[config.mk]
export PLATFORM = ihp-sg13g2
export DESIGN_NAME = pipe_datapath
export DESIGN_NICKNAME = d
export VERILOG_FILES = /design/src/rtl/datapath_pkg.sv /design/src/rtl/regfile.sv /design/src/rtl/pipe_datapath.sv
export SDC_FILE = /design/constraint.sdc
export NUM_CORES = 2
export LEC_CHECK = 0
export BUFFER_PORTS_ARGS = -buffer_cell sg13g2_buf_1
export CAP_MARGIN = 10
export CORE_MARGIN = 17
export CORE_UTILIZATION = 55
export DETAILED_ROUTE_END_ITERATION = 12
export PLACE_DENSITY = 0.74
export SLEW_MARGIN = 20
export SYNTH_ARGS = -nofsm -noshare
export SYNTH_HDL_FRONTEND = slang
export SYNTH_SLANG_ARGS = --single-unit
[constraint.sdc]
create_clock -name clk -period 4.9 [get_ports clk]
set_clock_uncertainty 0.15 [all_clocks]
set_input_delay 0.98 -clock clk [delete_from_list [all_inputs] [get_ports clk]]
set_output_delay 0.98 -clock clk [all_outputs]
set_load 0.1 [all_outputs]
[src/rtl/datapath_pkg.sv]
// Shared definitions for the five-stage datapath: opcodes, instruction
// field positions and the decoded stage-register payload.
package datapath_pkg;

  localparam int unsigned INSTR_W   = 32;
  localparam int unsigned OP_W      = 4;
  localparam int unsigned REG_IDX_W = 5;
  localparam int unsigned IMM_W     = 12;

  localparam int unsigned OP_LSB  = 28;
  localparam int unsigned IE_BIT  = 27;
  localparam int unsigned RD_LSB  = 22;
  localparam int unsigned R1_LSB  = 17;
  localparam int unsigned R2_LSB  = 12;
  localparam int unsigned IMM_LSB = 0;

  localparam logic [OP_W-1:0] OP_ADD = 4'd0;
  localparam logic [OP_W-1:0] OP_SUB = 4'd1;
  localparam logic [OP_W-1:0] OP_AND = 4'd2;
  localparam logic [OP_W-1:0] OP_OR  = 4'd3;
  localparam logic [OP_W-1:0] OP_XOR = 4'd4;
  localparam logic [OP_W-1:0] OP_SLT = 4'd5;
  localparam logic [OP_W-1:0] OP_JMP = 4'd7;

  typedef struct packed {
    logic                 valid;
    logic [OP_W-1:0]      op;
    logic                 ie;
    logic [REG_IDX_W-1:0] rd;
    logic [REG_IDX_W-1:0] r1;
    logic [REG_IDX_W-1:0] r2;
    logic [IMM_W-1:0]     imm;
  } stage_t;

  function automatic stage_t decode(input logic valid, input logic [INSTR_W-1:0] instr);
    stage_t s;
    s.valid = valid;
    s.op    = instr[OP_LSB +: OP_W];
    s.ie    = instr[IE_BIT];
    s.rd    = instr[RD_LSB +: REG_IDX_W];
    s.r1    = instr[R1_LSB +: REG_IDX_W];
    s.r2    = instr[R2_LSB +: REG_IDX_W];
    s.imm   = instr[IMM_LSB +: IMM_W];
    return s;
  endfunction

  // Register 0 and indices beyond the implemented file are never real storage.
  function automatic logic reg_in_range(input logic [REG_IDX_W-1:0] r, input int unsigned n);
    return (r != '0) && (32'(r) < n);
  endfunction

endpackage

[src/rtl/regfile.sv]
// NUM_REGS x XLEN register file: two asynchronous read ports, one
// synchronous write port; r0 and out-of-range indices read 0 and drop writes.
module regfile
  import datapath_pkg::*;
#(
  parameter int unsigned XLEN     = 32,
  parameter int unsigned NUM_REGS = 32
) (
  input  logic                 clk,
  input  logic                 rst_n,
  input  logic [REG_IDX_W-1:0] raddr_a_i,
  input  logic [REG_IDX_W-1:0] raddr_b_i,
  output logic [XLEN-1:0]      rdata_a_c_o,
  output logic [XLEN-1:0]      rdata_b_c_o,
  input  logic                 we_i,
  input  logic [REG_IDX_W-1:0] waddr_i,
  input  logic [XLEN-1:0]      wdata_i
);

  localparam int unsigned IDX_W = (NUM_REGS > 1) ? $clog2(NUM_REGS) : 1;

  logic [XLEN-1:0] regs_q [NUM_REGS];

  always_ff @(posedge clk or negedge rst_n) begin
    if (!rst_n) begin
      for (int i = 0; i < int'(NUM_REGS); i++) regs_q[i] <= '0;
    end else if (we_i && reg_in_range(waddr_i, NUM_REGS)) begin
      regs_q[waddr_i[IDX_W-1:0]] <= wdata_i;
    end
  end

  always_comb begin
    rdata_a_c_o = reg_in_range(raddr_a_i, NUM_REGS) ? regs_q[raddr_a_i[IDX_W-1:0]] : '0;
    rdata_b_c_o = reg_in_range(raddr_b_i, NUM_REGS) ? regs_q[raddr_b_i[IDX_W-1:0]] : '0;
  end

endmodule

[src/rtl/pipe_datapath.sv]
// Five-stage (F, D, RF, EX, WB) integer datapath with full operand
// forwarding and a JMP resolved in EX that squashes the two younger stages.
module pipe_datapath
  import datapath_pkg::*;
#(
  parameter int unsigned             ADDRESS_SIZE = 32,
  parameter int unsigned             XLEN         = 32,
  parameter logic [ADDRESS_SIZE-1:0] BOOT_ADDRESS = ADDRESS_SIZE'(32'h1000),
  parameter int unsigned             NUM_REGS     = 32
) (
  input  logic                    clk,
  input  logic                    reset,
  output logic                    imem_req,
  output logic [ADDRESS_SIZE-1:0] imem_addr,
  input  logic                    imem_valid,
  input  logic [INSTR_W-1:0]      imem_rdata,
  output logic                    wb_valid,
  output logic [REG_IDX_W-1:0]    wb_rd,
  output logic [XLEN-1:0]         wb_data
);

  logic                    req_q;
  logic [ADDRESS_SIZE-1:0] pc_q, pc_d;
  logic                    d_valid_q, d_valid_d;
  logic [INSTR_W-1:0]      d_instr_q, d_instr_d;
  logic [ADDRESS_SIZE-1:0] d_pc_q, d_pc_d;
  stage_t                  rf_q, rf_d;
  logic [ADDRESS_SIZE-1:0] rf_pc_q, rf_pc_d;
  logic                    ex_valid_q, ex_valid_d;
  logic [OP_W-1:0]         ex_op_q, ex_op_d;
  logic [REG_IDX_W-1:0]    ex_rd_q, ex_rd_d;
  logic [IMM_W-1:0]        ex_imm_q, ex_imm_d;
  logic [ADDRESS_SIZE-1:0] ex_pc_q, ex_pc_d;
  logic [XLEN-1:0]         ex_a_q, ex_a_d;
  logic [XLEN-1:0]         ex_b_q, ex_b_d;
  logic                    wb_valid_q, wb_valid_d;
  logic [REG_IDX_W-1:0]    wb_rd_q, wb_rd_d;
  logic [XLEN-1:0]         wb_data_q, wb_data_d;

  logic [XLEN-1:0]         rf_rdata_a, rf_rdata_b;
  logic [XLEN-1:0]         alu_res;
  logic                    ex_writes;
  logic                    redirect;
  logic                    fetch_ok;
  logic [ADDRESS_SIZE-1:0] jmp_target;

  regfile #(
    .XLEN     (XLEN),
    .NUM_REGS (NUM_REGS)
  ) u_regfile (
    .clk         (clk),
    .rst_n       (reset),
    .raddr_a_i   (rf_q.r1),
    .raddr_b_i   (rf_q.r2),
    .rdata_a_c_o (rf_rdata_a),
    .rdata_b_c_o (rf_rdata_b),
    .we_i        (wb_valid_q),
    .waddr_i     (wb_rd_q),
    .wdata_i     (wb_data_q)
  );

  always_comb begin
    alu_res = '0;
    unique case (ex_op_q)
      OP_ADD:  alu_res = ex_a_q + ex_b_q;
      OP_SUB:  alu_res = ex_a_q - ex_b_q;
      OP_AND:  alu_res = ex_a_q & ex_b_q;
      OP_OR:   alu_res = ex_a_q | ex_b_q;
      OP_XOR:  alu_res = ex_a_q ^ ex_b_q;
      OP_SLT:  alu_res = XLEN'($signed(ex_a_q) < $signed(ex_b_q));
      default: alu_res = '0;
    endcase
  end

  assign ex_writes  = ex_valid_q && (ex_op_q <= OP_SLT);
  assign redirect   = ex_valid_q && (ex_op_q == OP_JMP);
  assign jmp_target = ex_pc_q + ADDRESS_SIZE'($signed({ex_imm_q, 2'b00}));

  // Operand bypass: the instruction one ahead (EX) beats the one two ahead (WB).
  function automatic logic [XLEN-1:0] fwd(input logic [REG_IDX_W-1:0] r,
                                          input logic [XLEN-1:0]      rf_val);
    if (!reg_in_range(r, NUM_REGS)) return '0;
    if (ex_writes && (ex_rd_q == r)) return alu_res;
    if (wb_valid_q && (wb_rd_q == r)) return wb_data_q;
    return rf_val;
  endfunction

  always_comb begin
    fetch_ok   = req_q && imem_valid;
    pc_d       = pc_q;
    d_instr_d  = d_instr_q;
    d_pc_d     = d_pc_q;

    if (redirect)      pc_d = jmp_target;
    else if (fetch_ok) pc_d = pc_q + ADDRESS_SIZE'(4);

    d_valid_d = fetch_ok && !redirect;
    if (fetch_ok) begin
      d_instr_d = imem_rdata;
      d_pc_d    = pc_q;
    end

    rf_d    = decode(d_valid_q && !redirect, d_instr_q);
    rf_pc_d = d_pc_q;

    ex_valid_d = rf_q.valid && !redirect;
    ex_op_d    = rf_q.op;
    ex_rd_d    = rf_q.rd;
    ex_imm_d   = rf_q.imm;
    ex_pc_d    = rf_pc_q;
    ex_a_d     = fwd(rf_q.r1, rf_rdata_a);
    ex_b_d     = rf_q.ie ? XLEN'($signed(rf_q.imm)) : fwd(rf_q.r2, rf_rdata_b);

    wb_valid_d = ex_writes;
    wb_rd_d    = ex_writes ? ex_rd_q : '0;
    wb_data_d  = ex_writes ? alu_res : '0;
  end

  always_ff @(posedge clk or negedge reset) begin
    if (!reset) begin
      req_q      <= 1'b0;
      pc_q       <= BOOT_ADDRESS;
      d_valid_q  <= 1'b0;
      d_instr_q  <= '0;
      d_pc_q     <= '0;
      rf_q       <= '0;
      rf_pc_q    <= '0;
      ex_valid_q <= 1'b0;
      ex_op_q    <= '0;
      ex_rd_q    <= '0;
      ex_imm_q   <= '0;
      ex_pc_q    <= '0;
      ex_a_q     <= '0;
      ex_b_q     <= '0;
      wb_valid_q <= 1'b0;
      wb_rd_q    <= '0;
      wb_data_q  <= '0;
    end else begin
      req_q      <= 1'b1;
      pc_q       <= pc_d;
      d_valid_q  <= d_valid_d;
      d_instr_q  <= d_instr_d;
      d_pc_q     <= d_pc_d;
      rf_q       <= rf_d;
      rf_pc_q    <= rf_pc_d;
      ex_valid_q <= ex_valid_d;
      ex_op_q    <= ex_op_d;
      ex_rd_q    <= ex_rd_d;
      ex_imm_q   <= ex_imm_d;
      ex_pc_q    <= ex_pc_d;
      ex_a_q     <= ex_a_d;
      ex_b_q     <= ex_b_d;
      wb_valid_q <= wb_valid_d;
      wb_rd_q    <= wb_rd_d;
      wb_data_q  <= wb_data_d;
    end
  end

  assign imem_req  = req_q;
  assign imem_addr = pc_q;
  assign wb_valid  = wb_valid_q;
  assign wb_rd     = wb_rd_q;
  assign wb_data   = wb_data_q;

endmodule

# ---- Word-level counts from Yosys, hierarchy flattened
# Index checks and enable logic that the tools add are counted.
dict set report totals {
  regBits 1343
  in_bits 35
  out_inout_bits 71
  wordCells 136
}
dict set report classes {
  addsub 4
  order_cmp 6
  eq_ne 10
  muxes 37
  bitwise_logic 6
  n_reduce_logical 18
}
# operator count
set op_table {}
lappend op_table {{bitwise mux 1024 bit} 1}
lappend op_table {{2-to-1 mux 32 bit} 21}
lappend op_table {{binary-select mux 32 bit (select 5 bit)} 2}
lappend op_table {{one-hot mux 32 bit (6 select lines)} 1}
lappend op_table {{demux 32 bit (select 5 bit)} 1}
lappend op_table {{adder 32 bit} 2}
lappend op_table {{adder 32 x 3 -> 32 bit (second input constant)} 1}
lappend op_table {{AND 32 bit} 1}
lappend op_table {{less-than comparator 32 bit} 1}
lappend op_table {{OR 32 bit} 1}
lappend op_table {{subtractor 32 bit} 1}
lappend op_table {{bitwise XOR 32 bit} 1}
lappend op_table {{== test 5 bit} 4}
lappend op_table {{greater-or-equal comparator 6 bit (second input constant)} 3}
lappend op_table {{inverter 5 -> 6 bit} 3}
lappend op_table {{nonzero test 5 bit} 3}
lappend op_table {{== test 4 x 3 -> 1 bit (second input constant)} 3}
lappend op_table {{logical AND 1 bit} 12}
lappend op_table {{2-to-1 mux 1 bit} 10}
lappend op_table {{== test 4 x 2 -> 1 bit (second input constant)} 2}
lappend op_table {{less-than comparator 6 x 1 -> 1 bit (second input constant)} 1}
lappend op_table {{2-to-1 mux 5 bit} 1}
lappend op_table {{== test 4 x 1 -> 1 bit (second input constant)} 1}
lappend op_table {{<= comparator 4 x 3 -> 1 bit (second input constant)} 1}
lappend op_table {{other kinds (3)} 3}

# ---- Logic depth before layout (Yosys ltp)
dict set report logic_depth {
  word_depth 11
  depth_mapped 17
  mapped_depth_nobuf 12
}

# ---- By module
# From an unflattened synthesis, not the netlist that was laid out.
dict set report hier_totals {
  cells_unflattened 5613
  area_unflattened_um2 132428.8
}
# mod n_inst cells_per_inst area_per_inst_um2 seq_area_each_um2
set modules_own_cells {}
lappend modules_own_cells {regfile 1 3603 99698.6 48596.9}
lappend modules_own_cells {pipe_datapath 1 2010 32730.2 15627.4}

# ---- Worst setup path before layout
# No wires, ideal clock.
dict set report synth_path {
  kind {input to register}
  start {input imem_valid}
  end {register pc_q[13] (netlist: imem_addr[13])}
  setup_ns 0.128
  arrival_time_ns 2.045
  t_required_ns 4.622
  path_slack_ns 2.577
  path_stages 9
  path_buffers 1
  cell_sequence {nand2_1 -> buf_1 -> nor3_1 -> nand3_1 -> nor2_1 -> and3_1 -> xor2_1 -> nand2_1 -> o21ai_1}
}
dict set report synth_between {
  elab_chain_cells 2
}
# item line_no
set synth_rtl {}
lappend synth_rtl {{start, declared} pipe_datapath.sv:15} ;# input logic imem_valid,
lappend synth_rtl {{logical AND 1 bit} pipe_datapath.sv:89} ;# fetch_ok = req_q && imem_valid;
lappend synth_rtl {{nonzero test 2 bit (no line)} --}
lappend synth_rtl {{end signal, assigned} pipe_datapath.sv:140} ;# pc_q <= pc_d;
lappend synth_rtl {{end, declared} pipe_datapath.sv:23} ;# logic [ADDRESS_SIZE-1:0] pc_q, pc_d;
# Every way passes these cells.
# A chain may end at the register's enable or synchronous reset.

# ---- Final worst setup path
dict set report layout_path {
  start {register rf_q[13] (netlist bit)}
  end {register ex_b_q[28]}
}
dict set report layout_between {
  elab_chain_cells 9
  word_cells_on_any_way 20
  cone_classes {2 x eq/ne; 14 x mux; 1 x bitwise; 3 x reduce/logical}
}
# item line_no
set layout_rtl {}
lappend layout_rtl {{start, declared} pipe_datapath.sv:27} ;# stage_t rf_q, rf_d;
lappend layout_rtl {{start signal, assigned} pipe_datapath.sv:144} ;# rf_q <= rf_d;
lappend layout_rtl {{branches (longest 7 deep; another with binary-select mux 32 bit (select 5 bit))} --}
lappend layout_rtl {{2-to-1 mux 32 bit *} pipe_datapath.sv:83} ;# if (ex_writes && (ex_rd_q == r)) return alu_res;
lappend layout_rtl {{2-to-1 mux 32 bit *} pipe_datapath.sv:112} ;# ex_b_d = rf_q.ie ? XLEN'($signed(rf_q.imm)) : fwd(rf_q.r2, rf_rdata_b);
lappend layout_rtl {{net ex_b_d[28]} pipe_datapath.sv:35} ;# logic [XLEN-1:0] ex_b_q, ex_b_d;
lappend layout_rtl {{end signal, assigned} pipe_datapath.sv:134} ;# ex_b_q <= '0;
lappend layout_rtl {{end signal, assigned} pipe_datapath.sv:152} ;# ex_b_q <= ex_b_d;
lappend layout_rtl {{end, declared} pipe_datapath.sv:35}
# Mark *: on every way through the listed nets, which the timed path passes. The select of a mux whose other input is x is not followed.

==> metrics <==
status finished with violations; failing checks max-fanout violations; Tcrit/Tclk final 69.4%; Post-DP HPWL 245000 um; fin area 0.142 mm^2; ys flop type dfrbpq_1; Distinct cells, synth 37; global-route wire length before repair 461000 um; deepest clock path buffer count 4; Max Slew Vio Count 0; pre-CTS WS 1.63 ns; placed inst area 0.132 mm^2; R2R cell count 14; Max Freq 294 MHz; RSZ-0062 raised after global routing false; Synth Register Bits 1311; WS Path Type reg2reg; reg2reg start rf_q[13]; clock sinks 1311; Vias 54500; Layout area overhead 8.94%; H-tree depth 5; Final WS setup 1.50 ns; Worst Tran Pin Value 1.73 ns; switching part of the total 22.1%; fin util 60.4%; worst hold margin 0.0378 ns; sum of negative setup slack 0 ns; PwrDens 216 mW/mm^2; Final Wtd Congestion 0.538; # setup viols final 0; Initial DRC Count 5045; Die Wd 521 um; Yosys top cell by area dfrbpq_1; Combinational Power Share 16.6%; sequential fraction of the synthesis area 49.3%; WL Metal4 23800 um; CP required 5.01 ns; CP max FO 8; Metal3 WL 151000 um; Worst Path Arrival 3.51 ns; tap cell count 0; root buffer cell buf_16; postcts setup bufs 0; initial core utilization 55.4%; drt wl/cell 49.1 um; share of layout cells above drive strength 1 3.97%; Core ar. 0.235 mm^2; GRT overflow 0; Site Rows 128; Worst R2R End ex_b_q[28]; WL Metal2 148000 um; fin nets 6639; Sw Pwr 6800 uW; DRC Markers 0; Die Height 521 um; Ports 106; CTS tree done; internal reg-to-reg setup slack 1.50 ns; leak pwr 6.86 uW; vias in the first global route 53300; # diodes 0; internal power 23900 uW; Reg clk slew, reported paths 0.02 ns; Initial DRT Pass Iterations 6; Maximum Capacitance Violations 0; Syn Inst Count 6063; number of port buffers 105; Post-Syn Area 0.130 mm^2; worst skew pair latency 0.47 ns; Endpoint, Worst Hold ex_pc_q[0]; part of the power in the clock network 31.7%; syn nets 6098; Synth top area share 49.3%; Mapped Avg Cell Area 21.5 um^2; Tmin final 3.40 ns; register share of total power 51.7%; Final Hold Viols 0; largest net degree at the start of global routing 17; Vias/cell 8.25; Detail Route Antenna Nets 0; GRT Total Usage 14.9%; max-fanout violation count 1; WHS Path Cells 0; hold path start ex_pc_d[0]; launching element type of the critical path flop; VDD IR max 5.30 mV; die area 0.271 mm^2; Num CTS Buffers 213; Yosys Warn Count 1; CP endpoint kind flop; drt total wl 325000 um; slew margin rel. 31.2%; initial antenna violation count 3; largest cells by area after synthesis dfrbpq_1, mux2_1, mux4_1; Hold Crit Class reg2reg
[power by group through the flow]
| stage | logic, uW | clock network, uW | registers [uW] |
|---|---|---|---|
| after floorplan | 3560 | 0 | 16100 |
| after detailed placement | 4980 | 0 | 16000 |
| after global routing | 5360 | 10100 | 15900 |
| final | 5100 | 9750 | 15900 |
| after global placement | 4920 | 0 | 16000 |
| after CTS | 5010 | 9690 | 15900 |
[layout by cell type, fill, tap and decap left out, types with 56 or more instances in the layout]
cell type	instances
mux2_1	1376
dfrbpq_1	1311
buf_1	1048
mux4_1	341
o21ai_1	323
nor2_1	311
nand2_1	261
a21oi_1	231
buf_16	217
a221oi_1	204
a22oi_1	177
nor3_1	100
inv_1	86
nand2b_1	83
xnor2_1	73
nand3_1	65
xor2_1	59
a21o_1	56
[flip-flops by register name (all words and copies together), names as in the netlist]
name,flops
wb_rd,5
ex_valid_q,1
imem_req,1
u_regfile.regs_q,992
ex_rd_d,5
ex_pc_q,32
ex_op_q,4
d_valid_q,1
ex_imm_d,12
d_instr_q,32
ex_b_q,32
ex_a_q,32
rf_q,12
ex_imm_q,12
ex_rd_q,5
wb_valid,1
ex_op_d,4
d_pc_q,32
wb_data,32
imem_addr,32
ex_pc_d,32
[timing repair]
| item | 4_1_cts | 5_1_grt |
|---|---|---|
| hold buffers | 1 | 0 |
| resized for setup | 0 | 0 |
| hold endpoints to repair | 1 | 0 |
[cell usage after synthesis (all sizes together), types with 6 or more instances]
library cell / count
a21o: 56
a21oi: 234
a221oi: 204
a22oi: 177
and2: 51
and3: 13
and4: 10
buf: 758
dfrbpq: 1311
inv: 85
mux2: 1376
mux4: 341
nand2: 262
nand2b: 84
nand3: 65
nand3b: 14
nand4: 23
nor2: 312
nor2b: 43
nor3: 104
nor4: 30
o21ai: 323
or2: 39
or3: 9
or4: 6
xnor2: 73
xor2: 59
[per-layer routing]
metal / global-route usage, % / share of wire (%) / vias up
Metal4: 1.27 / 7.3 / 110
Metal1: - / - / 24700
Metal5: 0.276 / 0.71 / -
Metal3: 24.8 / 46 / 2976
Metal2: 34.0 / 46 / 26700
[cell type report]
| class | count | area [um^2] |
|---|---|---|
| fill | 10900 | 93200 |
| sequential | 1311 | 64200 |
| inverter | 85 | 463 |
| multi-input combinational | 3908 | 59500 |
| tie | 1 | 7.26 |
| timing repair buffer | 1084 | 7990 |
| clock buffer | 217 | 9840 |
| clock inverter | 1 | 5.44 |
[kinds of logic (layout without fill, tap and decap cells)]
logic type,after synthesis,after routing,share of synthesized area [%]
compound gates,994,994,8.18
other cells,1,1,0.00557
xor+xnor,132,132,1.47
mux,1717,1717,29.1
flops,1311,1311,49.3
buf+inv,843,1387,5.09
simple gates,1065,1065,6.88
[how the worst max path moves through the flow]
stage                    start             to  slack (ns)  cells past startpoint
floorplan           imem_valid  imem_addr[13]        2.58                      9
finish                rf_q[13]     ex_b_q[28]        1.50                     14
detailed placement    rf_q[13]     ex_b_q[28]        1.63                     14
global route          rf_q[13]     ex_b_q[28]        1.28                     14
CTS                   rf_q[13]     ex_b_q[28]        1.59                     14
global placement      rf_q[13]     ex_b_q[28]        1.72                     14
[metrics by stage]
step	total power (uW)	cells
floorplan	19600	6063
global placement	20900	6388
detailed placement	21000	6388
CTS	30600	6607
global route	31400	6607
finish	30700	6607
[critical path, stage by stage, from the launching register on]
cell and delay (ns):
dfrbpq_1 0.32, buf_1 0.26, buf_1 0.24, buf_1 0.20, buf_1 0.24, buf_1 0.22
buf_1 0.26, buf_1 0.25, mux4_1 0.21, mux2_1 0.11, a22oi_1 0.09, a221oi_1 0.40
a21o_1 0.16, a21oi_1 0.07, o21ai_1 0.06
Power figures use the tool's default switching activity.
